`config.mk`:
```
export PLATFORM = ihp-sg13g2
export DESIGN_NAME = alu_sequencer
export DESIGN_NICKNAME = d
export VERILOG_FILES = /design/src/rtl/alu_pkg.sv /design/src/rtl/alu_op_check.sv /design/src/rtl/alu_sequencer.sv
export SDC_FILE = /design/constraint.sdc
export NUM_CORES = 1
export LEC_CHECK = 0
export BUFFER_PORTS_ARGS = -buffer_cell sg13g2_buf_2
export CAP_MARGIN = 20
export CORE_MARGIN = 25
export CORE_UTILIZATION = 45
export DETAILED_ROUTE_END_ITERATION = 10
export PLACE_DENSITY = 0.73
export SLEW_MARGIN = 20
export SYNTH_ARGS = -nofsm -noshare
export SYNTH_HDL_FRONTEND = slang
export SYNTH_SLANG_ARGS = --single-unit
export TNS_END_PERCENT = 10
```
`constraint.sdc`:
```
create_clock -name clk -period 3.9 [get_ports clk]
set_clock_uncertainty 0.1 [all_clocks]
set_input_delay 0.78 -clock clk [delete_from_list [all_inputs] [get_ports clk]]
set_output_delay 0.78 -clock clk [all_outputs]
set_load 0.005 [all_outputs]
```
`src/rtl/alu_pkg.sv`:
```
// alu_pkg: opcode constants and sequencer state encoding shared by the ALU and its sequencer.
package alu_pkg;
    localparam logic [3:0] OP_ADD  = 4'h0;
    localparam logic [3:0] OP_SUB  = 4'h1;
    localparam logic [3:0] OP_AND  = 4'h2;
    localparam logic [3:0] OP_OR   = 4'h3;
    localparam logic [3:0] OP_XOR  = 4'h4;
    localparam logic [3:0] OP_DIV  = 4'h5;
    localparam logic [3:0] OP_SHL  = 4'h6;
    localparam logic [3:0] OP_MOD  = 4'h7;
    localparam logic [3:0] OP_RAND = 4'h8;
    localparam logic [3:0] OP_NOP  = 4'hF;

    typedef enum logic [2:0] {
        S_IDLE,
        S_ISSUE,
        S_WAIT,
        S_CAPTURE,
        S_RESP
    } state_t;
endpackage

```
`src/rtl/alu_op_check.sv`:
```
// alu_op_check: flags opcodes beyond OP_LAST and divide/modulo by zero as not issuable.
module alu_op_check
    import alu_pkg::*;
#(
    parameter int         WIDTH   = 16,
    parameter logic [3:0] OP_LAST = OP_RAND
) (
    input  logic [3:0]       op,
    input  logic [WIDTH-1:0] b,
    output logic             legal,
    output logic             err
);
    assign legal = (op <= OP_LAST) && !(((op == OP_DIV) || (op == OP_MOD)) && (b == '0));
    assign err   = !legal;
endmodule

```
`src/rtl/alu_sequencer.sv`:
```
// alu_sequencer: accepts one request at a time, drives a 1-cycle-latency ALU and returns the result with flags.
module alu_sequencer
    import alu_pkg::*;
#(
    parameter int         WIDTH     = 16,
    parameter int         IMM_WIDTH = 5,
    parameter logic [3:0] OP_LAST   = 4'h8
) (
    input  logic                 clk,
    input  logic                 reset,
    input  logic                 req_valid,
    output logic                 req_ready,
    input  logic [3:0]           req_op,
    input  logic [WIDTH-1:0]     req_a,
    input  logic [WIDTH-1:0]     req_b,
    input  logic [IMM_WIDTH-1:0] req_imm,
    output logic [3:0]           alu_op,
    output logic [WIDTH-1:0]     alu_a,
    output logic [WIDTH-1:0]     alu_b,
    output logic [IMM_WIDTH-1:0] alu_imm,
    input  logic [WIDTH-1:0]     alu_out,
    output logic                 rsp_valid,
    input  logic                 rsp_ready,
    output logic [WIDTH-1:0]     rsp_data,
    output logic                 rsp_zero,
    output logic                 rsp_sign,
    output logic                 rsp_err,
    output logic                 busy
);
    state_t state;
    logic   legal, err;

    alu_op_check #(.WIDTH(WIDTH), .OP_LAST(OP_LAST)) u_check (
        .op   (req_op),
        .b    (req_b),
        .legal(legal),
        .err  (err)
    );

    always_ff @(posedge clk) begin
        if (reset) begin
            state     <= S_IDLE;
            req_ready <= 1'b0;
            busy      <= 1'b0;
            rsp_valid <= 1'b0;
            rsp_data  <= '0;
            rsp_zero  <= 1'b0;
            rsp_sign  <= 1'b0;
            rsp_err   <= 1'b0;
            alu_op    <= OP_NOP;
            alu_a     <= '0;
            alu_b     <= '0;
            alu_imm   <= '0;
        end else begin
            case (state)
                S_IDLE: begin
                    // req_ready stays low for one cycle after reset, then rises
                    if (req_valid && req_ready) begin
                        req_ready <= 1'b0;
                        busy      <= 1'b1;
                        if (legal) begin
                            alu_op  <= req_op;
                            alu_a   <= req_a;
                            alu_b   <= req_b;
                            alu_imm <= req_imm;
                            state   <= S_ISSUE;
                        end else begin
                            rsp_data  <= '0;
                            rsp_zero  <= 1'b1;
                            rsp_sign  <= 1'b0;
                            rsp_err   <= err;
                            rsp_valid <= 1'b1;
                            state     <= S_RESP;
                        end
                    end else begin
                        req_ready <= 1'b1;
                    end
                end
                S_ISSUE: begin
                    alu_op <= OP_NOP;
                    state  <= S_WAIT;
                end
                S_WAIT: state <= S_CAPTURE;
                S_CAPTURE: begin
                    rsp_data  <= alu_out;
                    rsp_zero  <= (alu_out == '0);
                    rsp_sign  <= alu_out[WIDTH-1];
                    rsp_err   <= 1'b0;
                    rsp_valid <= 1'b1;
                    state     <= S_RESP;
                end
                S_RESP: begin
                    if (rsp_ready) begin
                        rsp_valid <= 1'b0;
                        busy      <= 1'b0;
                        req_ready <= 1'b1;
                        state     <= S_IDLE;
                    end
                end
                default: state <= S_IDLE;
            endcase
        end
    end
endmodule

```
==> impl_table.tex, run 1 <==
\begin{tabular}{lr}
\hline
Metric & Value \\
\hline
\multicolumn{2}{l}{\textbf{Status}} \\
\quad Result of the run & finished with violations \\
\quad Failing checks & max-fanout violations \\
\multicolumn{2}{l}{\textbf{Place}} \\
\quad Count of port buffers added during placement & 123 \\
\quad Placed wire-length estimate after detailed placement & 10800 um \\
\quad Post-Place Setup Slack & 1580 ps \\
\quad Final weighted congestion of routability-driven global placement & 0.525 \\
\multicolumn{2}{l}{\textbf{Synth}} \\
\quad Combinational family with the most area after synthesis & simple AND/OR/NAND/NOR gates \\
\quad Synth Cell Area & 0.00595 mm\^{}2 \\
\quad Post-synthesis average cell area & 19.4 um\^{}2 \\
\quad Cell accounting for the most synthesized area & dfrbpq\_1 \\
\quad Simple-gate share of the synthesized area & 22.9\% \\
\quad Most frequently used cell type in the post-synthesis netlist & nor2b\_1 \\
\quad Warnings from Yosys & 1 \\
\quad Part of the Yosys area used for sequential elements & 53.5\% \\
\quad Share of the synthesized netlist area taken by xor and xnor gates & 0.244\% \\
\quad Flops \& latches, synth & 65 \\
\quad List of most frequent post-synthesis cells & nor2b\_1 (81), dfrbpq\_1 (65), mux2\_1 (30) \\
\quad Synth unique cells & 35 \\
\quad Area contributors post-synth & dfrbpq\_1 (53\%), nor2b\_1 (12\%), mux2\_1 (9.1\%) \\
\quad Area fraction in compound gates after synthesis & 6.70\% \\
\quad Most used flip-flop cell after synthesis & dfrbpq\_1 \\
\quad Area share of the leading cell type in the synthesized netlist & 53.5\% \\
\quad Synthesized netlist cell count & 307 \\
\quad Fraction of synthesized area in multiplexers & 11.5\% \\
\multicolumn{2}{l}{\textbf{Drt}} \\
\quad Wire length per cell after detailed routing & 24.3 um \\
\quad Total wire length & 12900 um \\
\quad Residual DRC count & 0 \\
\quad Post-DR vias/cell & 4.97 \\
\quad TritonRoute pass-1 iters & 4 \\
\quad Total number of vias & 2635 \\
\quad Final antenna-violating net count & 0 \\
\quad Starting DRT DRC Count & 108 \\
\multicolumn{2}{l}{\textbf{Floorplan}} \\
\quad Height of the die & 165 um \\
\quad Initial cell density of the core & 46.0\% \\
\quad Ports & 124 \\
\quad Die X-Extent & 165 um \\
\quad Num tapcells & 0 \\
\quad Number of core rows & 30 \\
\quad Area of the die & 0.0272 mm\^{}2 \\
\quad CORE AREA & 0.0130 mm\^{}2 \\
\multicolumn{2}{l}{\textbf{STA}} \\
\quad Setup repair after global routing missed its margin & false \\
\quad Rel. slew slack & 85.6\% \\
\quad Hold Fails Final Rpt & 0 \\
\quad Number of setup violations in the final report & 0 \\
\quad Period minus WS final & 1990 ps \\
\quad Final cycle utilization of the critical path & 51.0\% \\
\quad Fin. max-slew vios & 0 \\
\quad Worst Max-Slew Pin Slew & 360 ps \\
\quad Max Clk Rate & 0.503 GHz \\
\quad Total Neg Setup Slack & 0 ps \\
\quad Max-fanout violation count & 1 \\
\quad Final critical-path setup slack & 1910 ps \\
\multicolumn{2}{l}{\textbf{Power}} \\
\quad Highest ir drop seen on vdd & 3320 uV \\
\quad Cell leakage power & 360 nW \\
\quad Power density over the cells & 203 mW/mm\^{}2 \\
\multicolumn{2}{l}{\textbf{Worst setup path}} \\
\quad Total buffers and inverters traversed by the critical path & 3 \\
\quad Launch point of the critical path & req\_b[1] \\
\quad Worst R2R Path Depth & 6 \\
\quad CP required & 4010 ps \\
\quad Cell with the biggest individual delay on the critical path & nor4\_2 \\
\quad Depth of the critical timing path with buffers and inverters included & 8 \\
\quad Critical-path maximum fanout & 8 \\
\quad Crit-path max cell delay & 300 ps \\
\quad R2R Path Start & state[0]\$\_SDFFE\_PP0P\_ \\
\quad Type of element capturing the critical path & register \\
\quad Arrival @ worst endpoint & 2100 ps \\
\quad Nature of the critical path startpoint & input pin \\
\quad Register-to-register setup slack & 2240 ps \\
\quad Capturing point of the worst reg2reg path & alu\_b[4]\$\_SDFFE\_PP0P\_ \\
\quad Critical Path, Cell by Cell & buf\_2 > nor4\_2 > nand2\_2 > nor4\_2 > nor3\_2 > buf\_1 > buf\_1 > mux2\_1 \\
\quad Critical path's top delay family & simple AND/OR/NAND/NOR gates \\
\quad Setup CP Type & in2reg \\
\quad Capturing instance or port of the critical path & alu\_b[4]\$\_SDFFE\_PP0P\_ \\
\multicolumn{2}{l}{\textbf{Global routing}} \\
\quad Wire length of the first global-routing pass & 19200 um \\
\quad Remaining global-route overflow & 0 \\
\quad Pin count of the biggest net entering global routing & 17 \\
\quad Number of antenna violations at the first check in global routing & 0 \\
\quad Via count of the first global-routing pass & 2837 \\
\quad Global router's overall resource usage & 6.51\% \\
\multicolumn{2}{l}{\textbf{Clock tree}} \\
\quad Buffer count from post-CTS setup fixing & 0 \\
\quad CTS Root Buffer Type & buf\_4 \\
\quad TritonCTS clock tree & done \\
\quad Worst skew pair latency & 320 ps \\
\quad Clock Sink Count & 65 \\
\quad Number of buffers inserted during clock tree synthesis & 17 \\
\quad CTS H-tree depth & 4 \\
\quad Clock transition at the registers of the reported paths & 30 ps \\
\quad Number of buffers on the longest clock path & 2 \\
\quad Count of hold buffers inserted by post-cts repair & 0 \\
\quad Number of cells upsized or downsized after cts & 0 \\
\multicolumn{2}{l}{\textbf{Finish}} \\
\quad Final net count & 578 \\
\quad Layout area overhead & 32.7\% \\
\quad Final core area utilization & 61.0\% \\
\quad Diodes inserted & 0 \\
\quad Fraction of layout instances using a drive strength above 1 & 29.8\% \\
\multicolumn{2}{l}{\textbf{Min path}} \\
\quad Type of the most critical hold path & reg2reg \\
\multicolumn{2}{l}{\textbf{Run}} \\
\quad Number of maximum-capacitance violations & 0 \\
\hline
\end{tabular}
-- cell type report --
cell class / count / area (um^2)
inverters: 7 / 38.1
repair buffers: 144 / 1270
multi-input cells: 217 / 2460
clock inverters: 15 / 81.6
fillers: 705 / 5060
tie cells: 65 / 472
clock buffers: 17 / 392
flip-flops and latches: 65 / 3180
-- layer usage --
layer   vias up  track usage, %  part of all wire (%)  wire, um
Metal1     1452               -                     -         -
Metal2     1160            17.1                    56      7250
Metal3       23            9.76                    43      5490
Metal4        0               0                   1.2       160
Metal5        -               0                     0         0
-- report_power, final --
| group | total (mW) | internal, mW | switching (mW) |
|---|---|---|---|
| combinational | 0.139 | 0.0768 | 0.0622 |
| clock | 0.518 | 0.320 | 0.198 |
| sequential | 0.944 | 0.934 | 0.0108 |
-- worst min path at each step --
stage | start | end | depth (start not counted)
after floorplan | rsp_err$_SDFFE_PP0P_ | rsp_err$_SDFFE_PP0P_ | 2
after global placement | rsp_err$_SDFFE_PP0P_ | rsp_err$_SDFFE_PP0P_ | 2
after detailed placement | rsp_err$_SDFFE_PP0P_ | rsp_err$_SDFFE_PP0P_ | 2
after CTS | rsp_err$_SDFFE_PP0P_ | rsp_err$_SDFFE_PP0P_ | 2
after global routing | rsp_data[14]$_SDFFE_PP0P_ | rsp_data[14]$_SDFFE_PP0P_ | 1
final | rsp_err$_SDFFE_PP0P_ | rsp_err$_SDFFE_PP0P_ | 2
-- sequential cells by signal, summed over array words and instances, names as in the netlist --
| register | cells |
|---|---|
| alu_op | 4 |
| alu_b | 16 |
| alu_imm | 5 |
| rsp_data | 15 |
| req_ready | 1 |
| state | 3 |
| rsp_err | 1 |
| rsp_sign | 1 |
| rsp_zero | 1 |
| busy | 1 |
| alu_a | 16 |
| rsp_valid | 1 |
-- cell families after synthesis --
family	after synthesis
simple gates	143
flops	65
mux	37
compound gates	36
buf+inv	24
xor+xnor	1
other cells	1
-- through the flow --
step                      power, mW  instance area (um^2)  hold slack, ps  cells
after CTS                      1.62                  7900             205    530
after global routing           1.66                  7900             219    530
after global placement         1.09                  7420             190    498
after detailed placement       1.09                  7420             196    498
final                          1.60                  7900             201    530
after floorplan                1.04                  6420             181    371
-- layout by cell type, fill, tap and decap left out, types with 10 or more instances in the layout --
cell and n:
a21o_1 16, and2_1 17, buf_1 21, buf_2 123, buf_8 16, dfrbpq_1 65, inv_1 22, mux2_1 30
nor2_1 10, nor2b_1 81, tiehi 65
-- worst min-delay path: cells and delay by family (launching register included) --
family          cells  cell delay [ps]
flops               1              180
compound gates      1               50
simple gates        1               40
Power figures use the tool's default switching activity.
==> inputs of run 2 (changes only) <==
Settings changed: PLACE_DENSITY 0.73 to 0.76.
Clock period 3.9 ns to 1.8 ns, I/O delays scaled along.
==> run 2 against run 1 <==
- cell count increased by 0.75%
- clock-buffer cell count unchanged
- clock power increased by 120%
- sequential power increased by 120%
- design area increased by 0.78%
- first-iteration DRC count increased by 39%
- worst hold slack got worse by 84 ps
- the run still ends with max-fanout violations unresolved
- critical path depth decreased by 2
==> impl_table.tex, run 2 (synthesized netlist as in run 1, its figures left out) <==
\begin{tabular}{lr}
\hline
Metric & Value \\
\hline
\multicolumn{2}{l}{\textbf{Floorplan}} \\
\quad Die X-Extent & 165 um (unchanged) \\
\quad Num tapcells & 0 (unchanged) \\
\quad CORE AREA & 0.0130 mm\^{}2 (unchanged) \\
\quad Ports & 124 (unchanged) \\
\quad Number of core rows & 30 (unchanged) \\
\quad Area of the die & 0.0272 mm\^{}2 (unchanged) \\
\quad Height of the die & 165 um (unchanged) \\
\quad Initial cell density of the core & 46.0\% (unchanged) \\
\multicolumn{2}{l}{\textbf{Power}} \\
\quad Combinational share of power & 8.9\% (+0.2 points) \\
\quad Net switching power & 0.589 mW (+120\%) \\
\quad Cell leakage power & 360 nW (about the same) \\
\quad Cell internal pwr & 2.89 mW (+120\%) \\
\quad Power density over the cells & 437 mW/mm\^{}2 (+120\%) \\
\quad Highest ir drop seen on vdd & 3630 uV (+9.5\%) \\
\quad Part of the total power dissipated in the clock network & 32.2\% (-0.2 points) \\
\quad Fraction of power consumed by sequential logic & 58.8\% (-0.2 points) \\
\quad Total Power Consumption & 3.48 mW (+120\%) \\
\quad Switching part of the total & 16.9\% (about the same) \\
\multicolumn{2}{l}{\textbf{STA}} \\
\quad Max Clk Rate & 0.677 GHz \\
\quad Rel. slew slack & 90.2\% (+4.6 points) \\
\quad Number of setup violations in the final report & 0 (unchanged) \\
\quad Total Neg Setup Slack & 0 ps (unchanged) \\
\quad Worst Max-Slew Pin Slew & 245 ps (-115 ps) \\
\quad Fin. max-slew vios & 0 (unchanged) \\
\quad Final critical-path setup slack & 322 ps (-1590 ps) \\
\quad Final cycle utilization of the critical path & 82.1\% \\
\quad Max-fanout violation count & 1 (unchanged) \\
\quad Hold Fails Final Rpt & 0 (unchanged) \\
\quad Setup repair after global routing missed its margin & false \\
\quad Period minus WS final & 1480 ps \\
\multicolumn{2}{l}{\textbf{Drt}} \\
\quad Sum of routed wire segments on Metal2 & 7770 um (+7.1\%) \\
\quad Final antenna-violating net count & 0 (unchanged) \\
\quad Wire length per cell after detailed routing & 24.9 um (+2.4\%) \\
\quad Total number of vias & 2664 (+1.1\%) \\
\quad Highest layer used for signal routing & Metal5 \\
\quad Starting DRT DRC Count & 150 (+39\%) \\
\quad Metal3 WL post-DR & 5430 um (-1.1\%) \\
\quad Post-DR vias/cell & 4.99 (+0.34\%) \\
\quad Detailed-routed wire length on Metal4 & 108 um (-33\%) \\
\quad Residual DRC count & 0 (unchanged) \\
\quad Total wire length & 13300 um (+3.2\%) \\
\quad TritonRoute pass-1 iters & 4 (unchanged) \\
\multicolumn{2}{l}{\textbf{Worst setup path}} \\
\quad R2R Path Start & state[1]\$\_SDFFE\_PP0P\_ \\
\quad CP required & 1910 ps (-2100 ps) \\
\quad Depth of the critical timing path with buffers and inverters included & 6 (-2) \\
\quad Worst R2R Path Depth & 6 (unchanged) \\
\quad Arrival @ worst endpoint & 1590 ps (-510 ps) \\
\quad Type of element capturing the critical path & register \\
\quad Register-to-register setup slack & 320 ps (-1920 ps) \\
\quad Critical path's top delay family & simple AND/OR/NAND/NOR gates \\
\quad Crit-path max cell delay & 260 ps (-40 ps) \\
\quad Critical Path, Cell by Cell & nor3\_2 > nand2b\_2 > nor3\_2 > buf\_2 > buf\_2 > mux2\_2 \\
\quad Cell with the biggest individual delay on the critical path & dfrbpq\_1 \\
\quad Capturing point of the worst reg2reg path & alu\_b[15]\$\_SDFFE\_PP0P\_ \\
\quad Critical-path maximum fanout & 8 (unchanged) \\
\quad Total buffers and inverters traversed by the critical path & 2 (-1) \\
\quad Setup CP Type & reg2reg \\
\quad Nature of the critical path startpoint & register \\
\multicolumn{2}{l}{\textbf{Finish}} \\
\quad Layout area overhead & 33.7\% \\
\quad Fraction of layout instances using a drive strength above 1 & 30.9\% (+1.1 points) \\
\quad Diodes inserted & 0 (unchanged) \\
\quad Highest-count cells in the layout ignoring fill and taps & buf\_2 (128), nor2b\_1 (81), dfrbpq\_1 (65), tiehi (65), mux2\_1 (30) \\
\quad Final net count & 582 (+0.69\%) \\
\quad Largest registers ranked by flip-flop count & alu\_a (16), alu\_b (16), rsp\_data (15) \\
\quad Area of all placed cells without fillers & 0.00796 mm\^{}2 (+0.78\%) \\
\quad Commonest non-fill, non-tap cell in the layout & buf\_2 \\
\multicolumn{2}{l}{\textbf{Global routing}} \\
\quad Pin count of the biggest net entering global routing & 17 (unchanged) \\
\quad Number of antenna violations at the first check in global routing & 0 (unchanged) \\
\quad Wire length of the first global-routing pass & 19600 um (+1.9\%) \\
\quad Remaining global-route overflow & 0 (unchanged) \\
\quad Via count of the first global-routing pass & 2824 (-0.46\%) \\
\quad Global router's overall resource usage & 6.65\% (+0.14 points) \\
\multicolumn{2}{l}{\textbf{Clock tree}} \\
\quad Buffer count from post-CTS setup fixing & 0 (unchanged) \\
\quad Count of hold buffers inserted by post-cts repair & 0 (unchanged) \\
\quad Number of buffers inserted during clock tree synthesis & 17 (unchanged) \\
\quad CTS H-tree depth & 4 (unchanged) \\
\quad Number of buffers on the longest clock path & 2 (unchanged) \\
\quad Worst skew pair latency & 330 ps (about the same) \\
\quad Clock transition at the registers of the reported paths & 30 ps (about the same) \\
\quad Number of cells upsized or downsized after cts & 0 (unchanged) \\
\quad Clock Sink Count & 65 (unchanged) \\
\quad CTS Root Buffer Type & buf\_4 \\
\quad TritonCTS clock tree & done \\
\multicolumn{2}{l}{\textbf{Status}} \\
\quad Failing checks & max-fanout violations \\
\quad Result of the run & finished with violations \\
\multicolumn{2}{l}{\textbf{Place}} \\
\quad Final weighted congestion of routability-driven global placement & 0.539 (+2.6\%) \\
\quad Placed wire-length estimate after detailed placement & 11200 um (+3.1\%) \\
\quad Post-Place Setup Slack & 133 ps (-1450 ps) \\
\quad Count of port buffers added during placement & 123 (unchanged) \\
\quad Area after DPL & 0.00749 mm\^{}2 (+0.83\%) \\
\multicolumn{2}{l}{\textbf{Min path}} \\
\quad Hold\_sp & req\_op[1] \\
\quad Hold Crit Depth & 3 (+1) \\
\quad Type of the most critical hold path & in2reg \\
\quad Min-Delay Endpoint & alu\_op[1]\$\_SDFFE\_PP1P\_ \\
\multicolumn{2}{l}{\textbf{Run}} \\
\quad Number of maximum-capacitance violations & 0 (unchanged) \\
\hline
\end{tabular}
-- run 2: cell count changes in the layout (fill, tap and decap cells not counted), sizes merged --
cell	delta
buf	+4
-- run 2: power groups by stage --
| stage | sequential, mW | clock, mW | combinational (mW) |
|---|---|---|---|
| detailed placement | 2.07 | 0 | 0.309 |
| global placement | 2.06 | 0 | 0.303 |
| finish | 2.05 | 1.12 | 0.310 |
| CTS | 2.05 | 1.14 | 0.311 |
| global route | 2.05 | 1.21 | 0.342 |
| floorplan | 2.06 | 0 | 0.196 |
-- run 2: worst max-delay path by stage --
stage,start,end,slack (ps)
after global routing,state[1]$_SDFFE_PP0P_,rsp_data[9]$_SDFFE_PP0P_,220
after global placement,req_b[1],alu_b[15]$_SDFFE_PP0P_,150
final,state[1]$_SDFFE_PP0P_,alu_b[15]$_SDFFE_PP0P_,320
after floorplan,req_b[1],alu_a[2]$_SDFFE_PP0P_,370
after CTS,state[1]$_SDFFE_PP0P_,alu_b[15]$_SDFFE_PP0P_,310
after detailed placement,req_b[1],alu_b[0]$_SDFFE_PP0P_,130
-- run 2: worst reg2reg max path, stage by stage (launching register included) --
cell and delay [ps]:
dfrbpq_1 260, nor3_2 180, nand2b_2 130, nor3_2 150, buf_2 180, buf_2 170, mux2_2 200
-- run 2: layout make-up --
type / instances / area (um^2)
multi-input cells: 217 / 2460
tie cells: 65 / 472
clock buffers: 17 / 392
clock inverters: 15 / 81.6
fillers: 681 / 5000
repair buffers: 148 / 1330
inverters: 7 / 38.1
flip-flops and latches: 65 / 3180
-- run 2: through the flow --
step	instances	hold WS [ps]	utilization, %
floorplan	371	181	-
CTS	534	110	61.4
detailed placement	502	199	57.8
finish	534	117	61.4
global placement	502	186	57.8
global route	534	117	61.4
-- run 2: routing by layer --
| metal | GRT usage (%) | vias up |
|---|---|---|
| Metal1 | - | 1457 |
| Metal2 | 18.0 | 1178 |
| Metal3 | 9.58 | 27 |
| Metal4 | 0 | 2 |
| Metal5 | 0 | - |
==> inputs of run 3 (changes only) <==
Clock period 1.8 ns to 1.35 ns, I/O delays scaled along.
==> run 3 against run 2 <==
- the run still ends with max-fanout violations unresolved
- maximum frequency up 20%
- cell count up 6.9%
- worst setup slack worse by 210 ps
- flip-flop and latch count unchanged
- worst hold slack worse by 89 ps
- design area up 4.0%
- sequential share of layout area down 1.5 points
==> impl_table.tex, run 3 (synthesized netlist as in run 1, its figures left out) <==
\begin{tabular}{lr}
\hline
Metric & Value \\
\hline
\multicolumn{2}{l}{\textbf{Status}} \\
\quad Result of the run & finished with violations \\
\quad Failing checks & max-fanout violations \\
\multicolumn{2}{l}{\textbf{Drt}} \\
\quad Wire length per cell after detailed routing & 24.6 um (-1.4\%) \\
\quad TritonRoute pass-1 iters & 4 (unchanged) \\
\quad Metal3 WL post-DR & 5790 um (+6.6\%) \\
\quad Detailed-routed wire length on Metal4 & 290 um (+170\%) \\
\quad Total wire length & 14000 um (+5.4\%) \\
\quad Total number of vias & 2827 (+6.1\%) \\
\quad Starting DRT DRC Count & 175 (+17\%) \\
\quad Final antenna-violating net count & 0 (unchanged) \\
\quad Sum of routed wire segments on Metal2 & 7950 um (+2.4\%) \\
\quad Residual DRC count & 0 (unchanged) \\
\quad Post-DR vias/cell & 4.95 (-0.76\%) \\
\multicolumn{2}{l}{\textbf{Min path}} \\
\quad Type of the most critical hold path & in2reg \\
\quad Hold Crit Depth & 3 (unchanged) \\
\multicolumn{2}{l}{\textbf{Clock tree}} \\
\quad Count of hold buffers inserted by post-cts repair & 0 (unchanged) \\
\quad Number of buffers inserted during clock tree synthesis & 17 (unchanged) \\
\quad CTS H-tree depth & 4 (unchanged) \\
\quad CTS Root Buffer Type & buf\_4 \\
\quad Clock transition at the registers of the reported paths & 30 ps (about the same) \\
\quad Worst skew pair latency & 330 ps (about the same) \\
\quad Number of buffers on the longest clock path & 2 (unchanged) \\
\quad TritonCTS clock tree & done \\
\quad Clock Sink Count & 65 (unchanged) \\
\multicolumn{2}{l}{\textbf{Finish}} \\
\quad Final net count & 619 (+6.4\%) \\
\quad Filler cells & 696 (+2.2\%) \\
\quad Diodes inserted & 0 (unchanged) \\
\quad Fraction of layout instances using a drive strength above 1 & 29.8\% (-1.1 points) \\
\quad Commonest non-fill, non-tap cell in the layout & buf\_2 \\
\quad Final core area utilization & 63.9\% (+2.5 points) \\
\quad Largest registers ranked by flip-flop count & alu\_a (16), alu\_b (16), rsp\_data (15) \\
\quad Highest-count cells in the layout ignoring fill and taps & buf\_2 (128), nor2b\_1 (81), dfrbpq\_1 (65), tiehi (65), buf\_1 (51) \\
\quad Layout area overhead & 39.0\% \\
\multicolumn{2}{l}{\textbf{Place}} \\
\quad Final weighted congestion of routability-driven global placement & 0.536 (-0.59\%) \\
\quad Placed wire-length estimate after detailed placement & 11700 um (+5.0\%) \\
\quad Count of port buffers added during placement & 123 (unchanged) \\
\multicolumn{2}{l}{\textbf{Worst setup path}} \\
\quad Setup CP Type & reg2reg \\
\quad Type of element capturing the critical path & register \\
\quad CP required & 1460 ps (-450 ps) \\
\quad Critical-path maximum fanout & 8 (unchanged) \\
\quad Register-to-register setup slack & 110 ps (-210 ps) \\
\quad Nature of the critical path startpoint & register \\
\quad Arrival @ worst endpoint & 1350 ps (-240 ps) \\
\quad Worst R2R Path Depth & 7 (+1) \\
\multicolumn{2}{l}{\textbf{Floorplan}} \\
\quad Height of the die & 165 um (unchanged) \\
\quad Ports & 124 (unchanged) \\
\quad Number of core rows & 30 (unchanged) \\
\quad Die X-Extent & 165 um (unchanged) \\
\quad CORE AREA & 0.0130 mm\^{}2 (unchanged) \\
\quad Num tapcells & 0 (unchanged) \\
\quad Initial cell density of the core & 46.0\% (unchanged) \\
\quad Area of the die & 0.0272 mm\^{}2 (unchanged) \\
\multicolumn{2}{l}{\textbf{Power}} \\
\quad Cell leakage power & 339 nW (-5.9\%) \\
\quad Highest ir drop seen on vdd & 5330 uV (+47\%) \\
\quad Power density over the cells & 567 mW/mm\^{}2 (+30\%) \\
\multicolumn{2}{l}{\textbf{Global routing}} \\
\quad Pin count of the biggest net entering global routing & 17 (unchanged) \\
\quad Number of antenna violations at the first check in global routing & 0 (unchanged) \\
\quad Remaining global-route overflow & 0 (unchanged) \\
\quad Via count of the first global-routing pass & 2972 (+5.2\%) \\
\quad Wire length of the first global-routing pass & 20500 um (+4.5\%) \\
\quad Global router's overall resource usage & 6.96\% (+0.31 points) \\
\multicolumn{2}{l}{\textbf{STA}} \\
\quad Worst Max-Slew Pin Slew & 191 ps (-53.4 ps) \\
\quad Max Clk Rate & 0.810 GHz (+20\%) \\
\quad Hold Fails Final Rpt & 0 (unchanged) \\
\quad Setup repair after global routing missed its margin & false \\
\quad Period minus WS final & 1240 ps (-243 ps) \\
\quad Min Hold Slack & 28.3 ps (-89.0 ps) \\
\quad Number of setup violations in the final report & 0 (unchanged) \\
\quad Final cycle utilization of the critical path & 91.5\% (+9.4 points) \\
\quad Max-fanout violation count & 1 (unchanged) \\
\quad Fin. max-slew vios & 0 (unchanged) \\
\quad Rel. slew slack & 92.4\% (+2.1 points) \\
\multicolumn{2}{l}{\textbf{Run}} \\
\quad Number of maximum-capacitance violations & 0 (unchanged) \\
\hline
\end{tabular}
[run 3: stage by stage]
| step | setup WS [ps] | instances | instance area (um^2) | TNS [ps] | power (mW) |
|---|---|---|---|---|---|
| final | 115 | 571 | 8280 | 0 | 4.69 |
| after floorplan | 14.6 | 371 | 6420 | 0 | 3.01 |
| after global placement | -152 | 537 | 7760 | -5300 | 3.18 |
| after CTS | 7.59 | 571 | 8260 | 0 | 4.71 |
| after global routing | 16.3 | 571 | 8280 | 0 | 4.86 |
| after detailed placement | -177 | 537 | 7760 | -7610 | 3.20 |
[run 3: what timing repair did]
action | 4_1_cts | 5_1_grt
gates resized for setup | 0 | 4
gates cloned | 0 | 0
pin swaps | 1 | 2
setup buffers | 2 | 0
endpoints found under the setup margin | 21 | 16
[run 3: layer usage]
layer / track usage [%] / vias up / part of all wire [%]
Metal5: 0 / - / 0
Metal4: 0 / 0 / 2.1
Metal3: 10.2 / 44 / 41
Metal2: 18.6 / 1252 / 57
Metal1: - / 1531 / -
[run 3: power breakdown]
part,switching [mW],internal [mW]
sequential,0.0254,2.70
clock,0.585,0.926
combinational,0.202,0.254
[run 3: final cells by class]
cell class	instances	area, um^2	share of cell area [%]
repair buffers	185	1640	19.8
inverters	7	38.1	0.460
clock buffers	17	392	4.73
multi-input cells	217	2470	29.9
tie cells	65	472	5.70
clock inverters	15	81.6	0.986
flip-flops and latches	65	3180	38.5
[run 3: critical path: stages (launching register included)]
cell and delay (ps):
dfrbpq_1 190, buf_2 120, nor2b_1 90, nand2_1 80, o21ai_1 90, nor3_2 170, buf_4 160, a21o_1 120
[run 3: final timing paths]
kind / start / to
worst max-delay path: state[1]$_SDFFE_PP0P_ / rsp_data[9]$_SDFFE_PP0P_
worst min-delay path: req_op[1] / alu_op[1]$_SDFFE_PP1P_
worst max register to register: state[1]$_SDFFE_PP0P_ / rsp_data[9]$_SDFFE_PP0P_
worst min register to register: rsp_err$_SDFFE_PP0P_ / rsp_err$_SDFFE_PP0P_
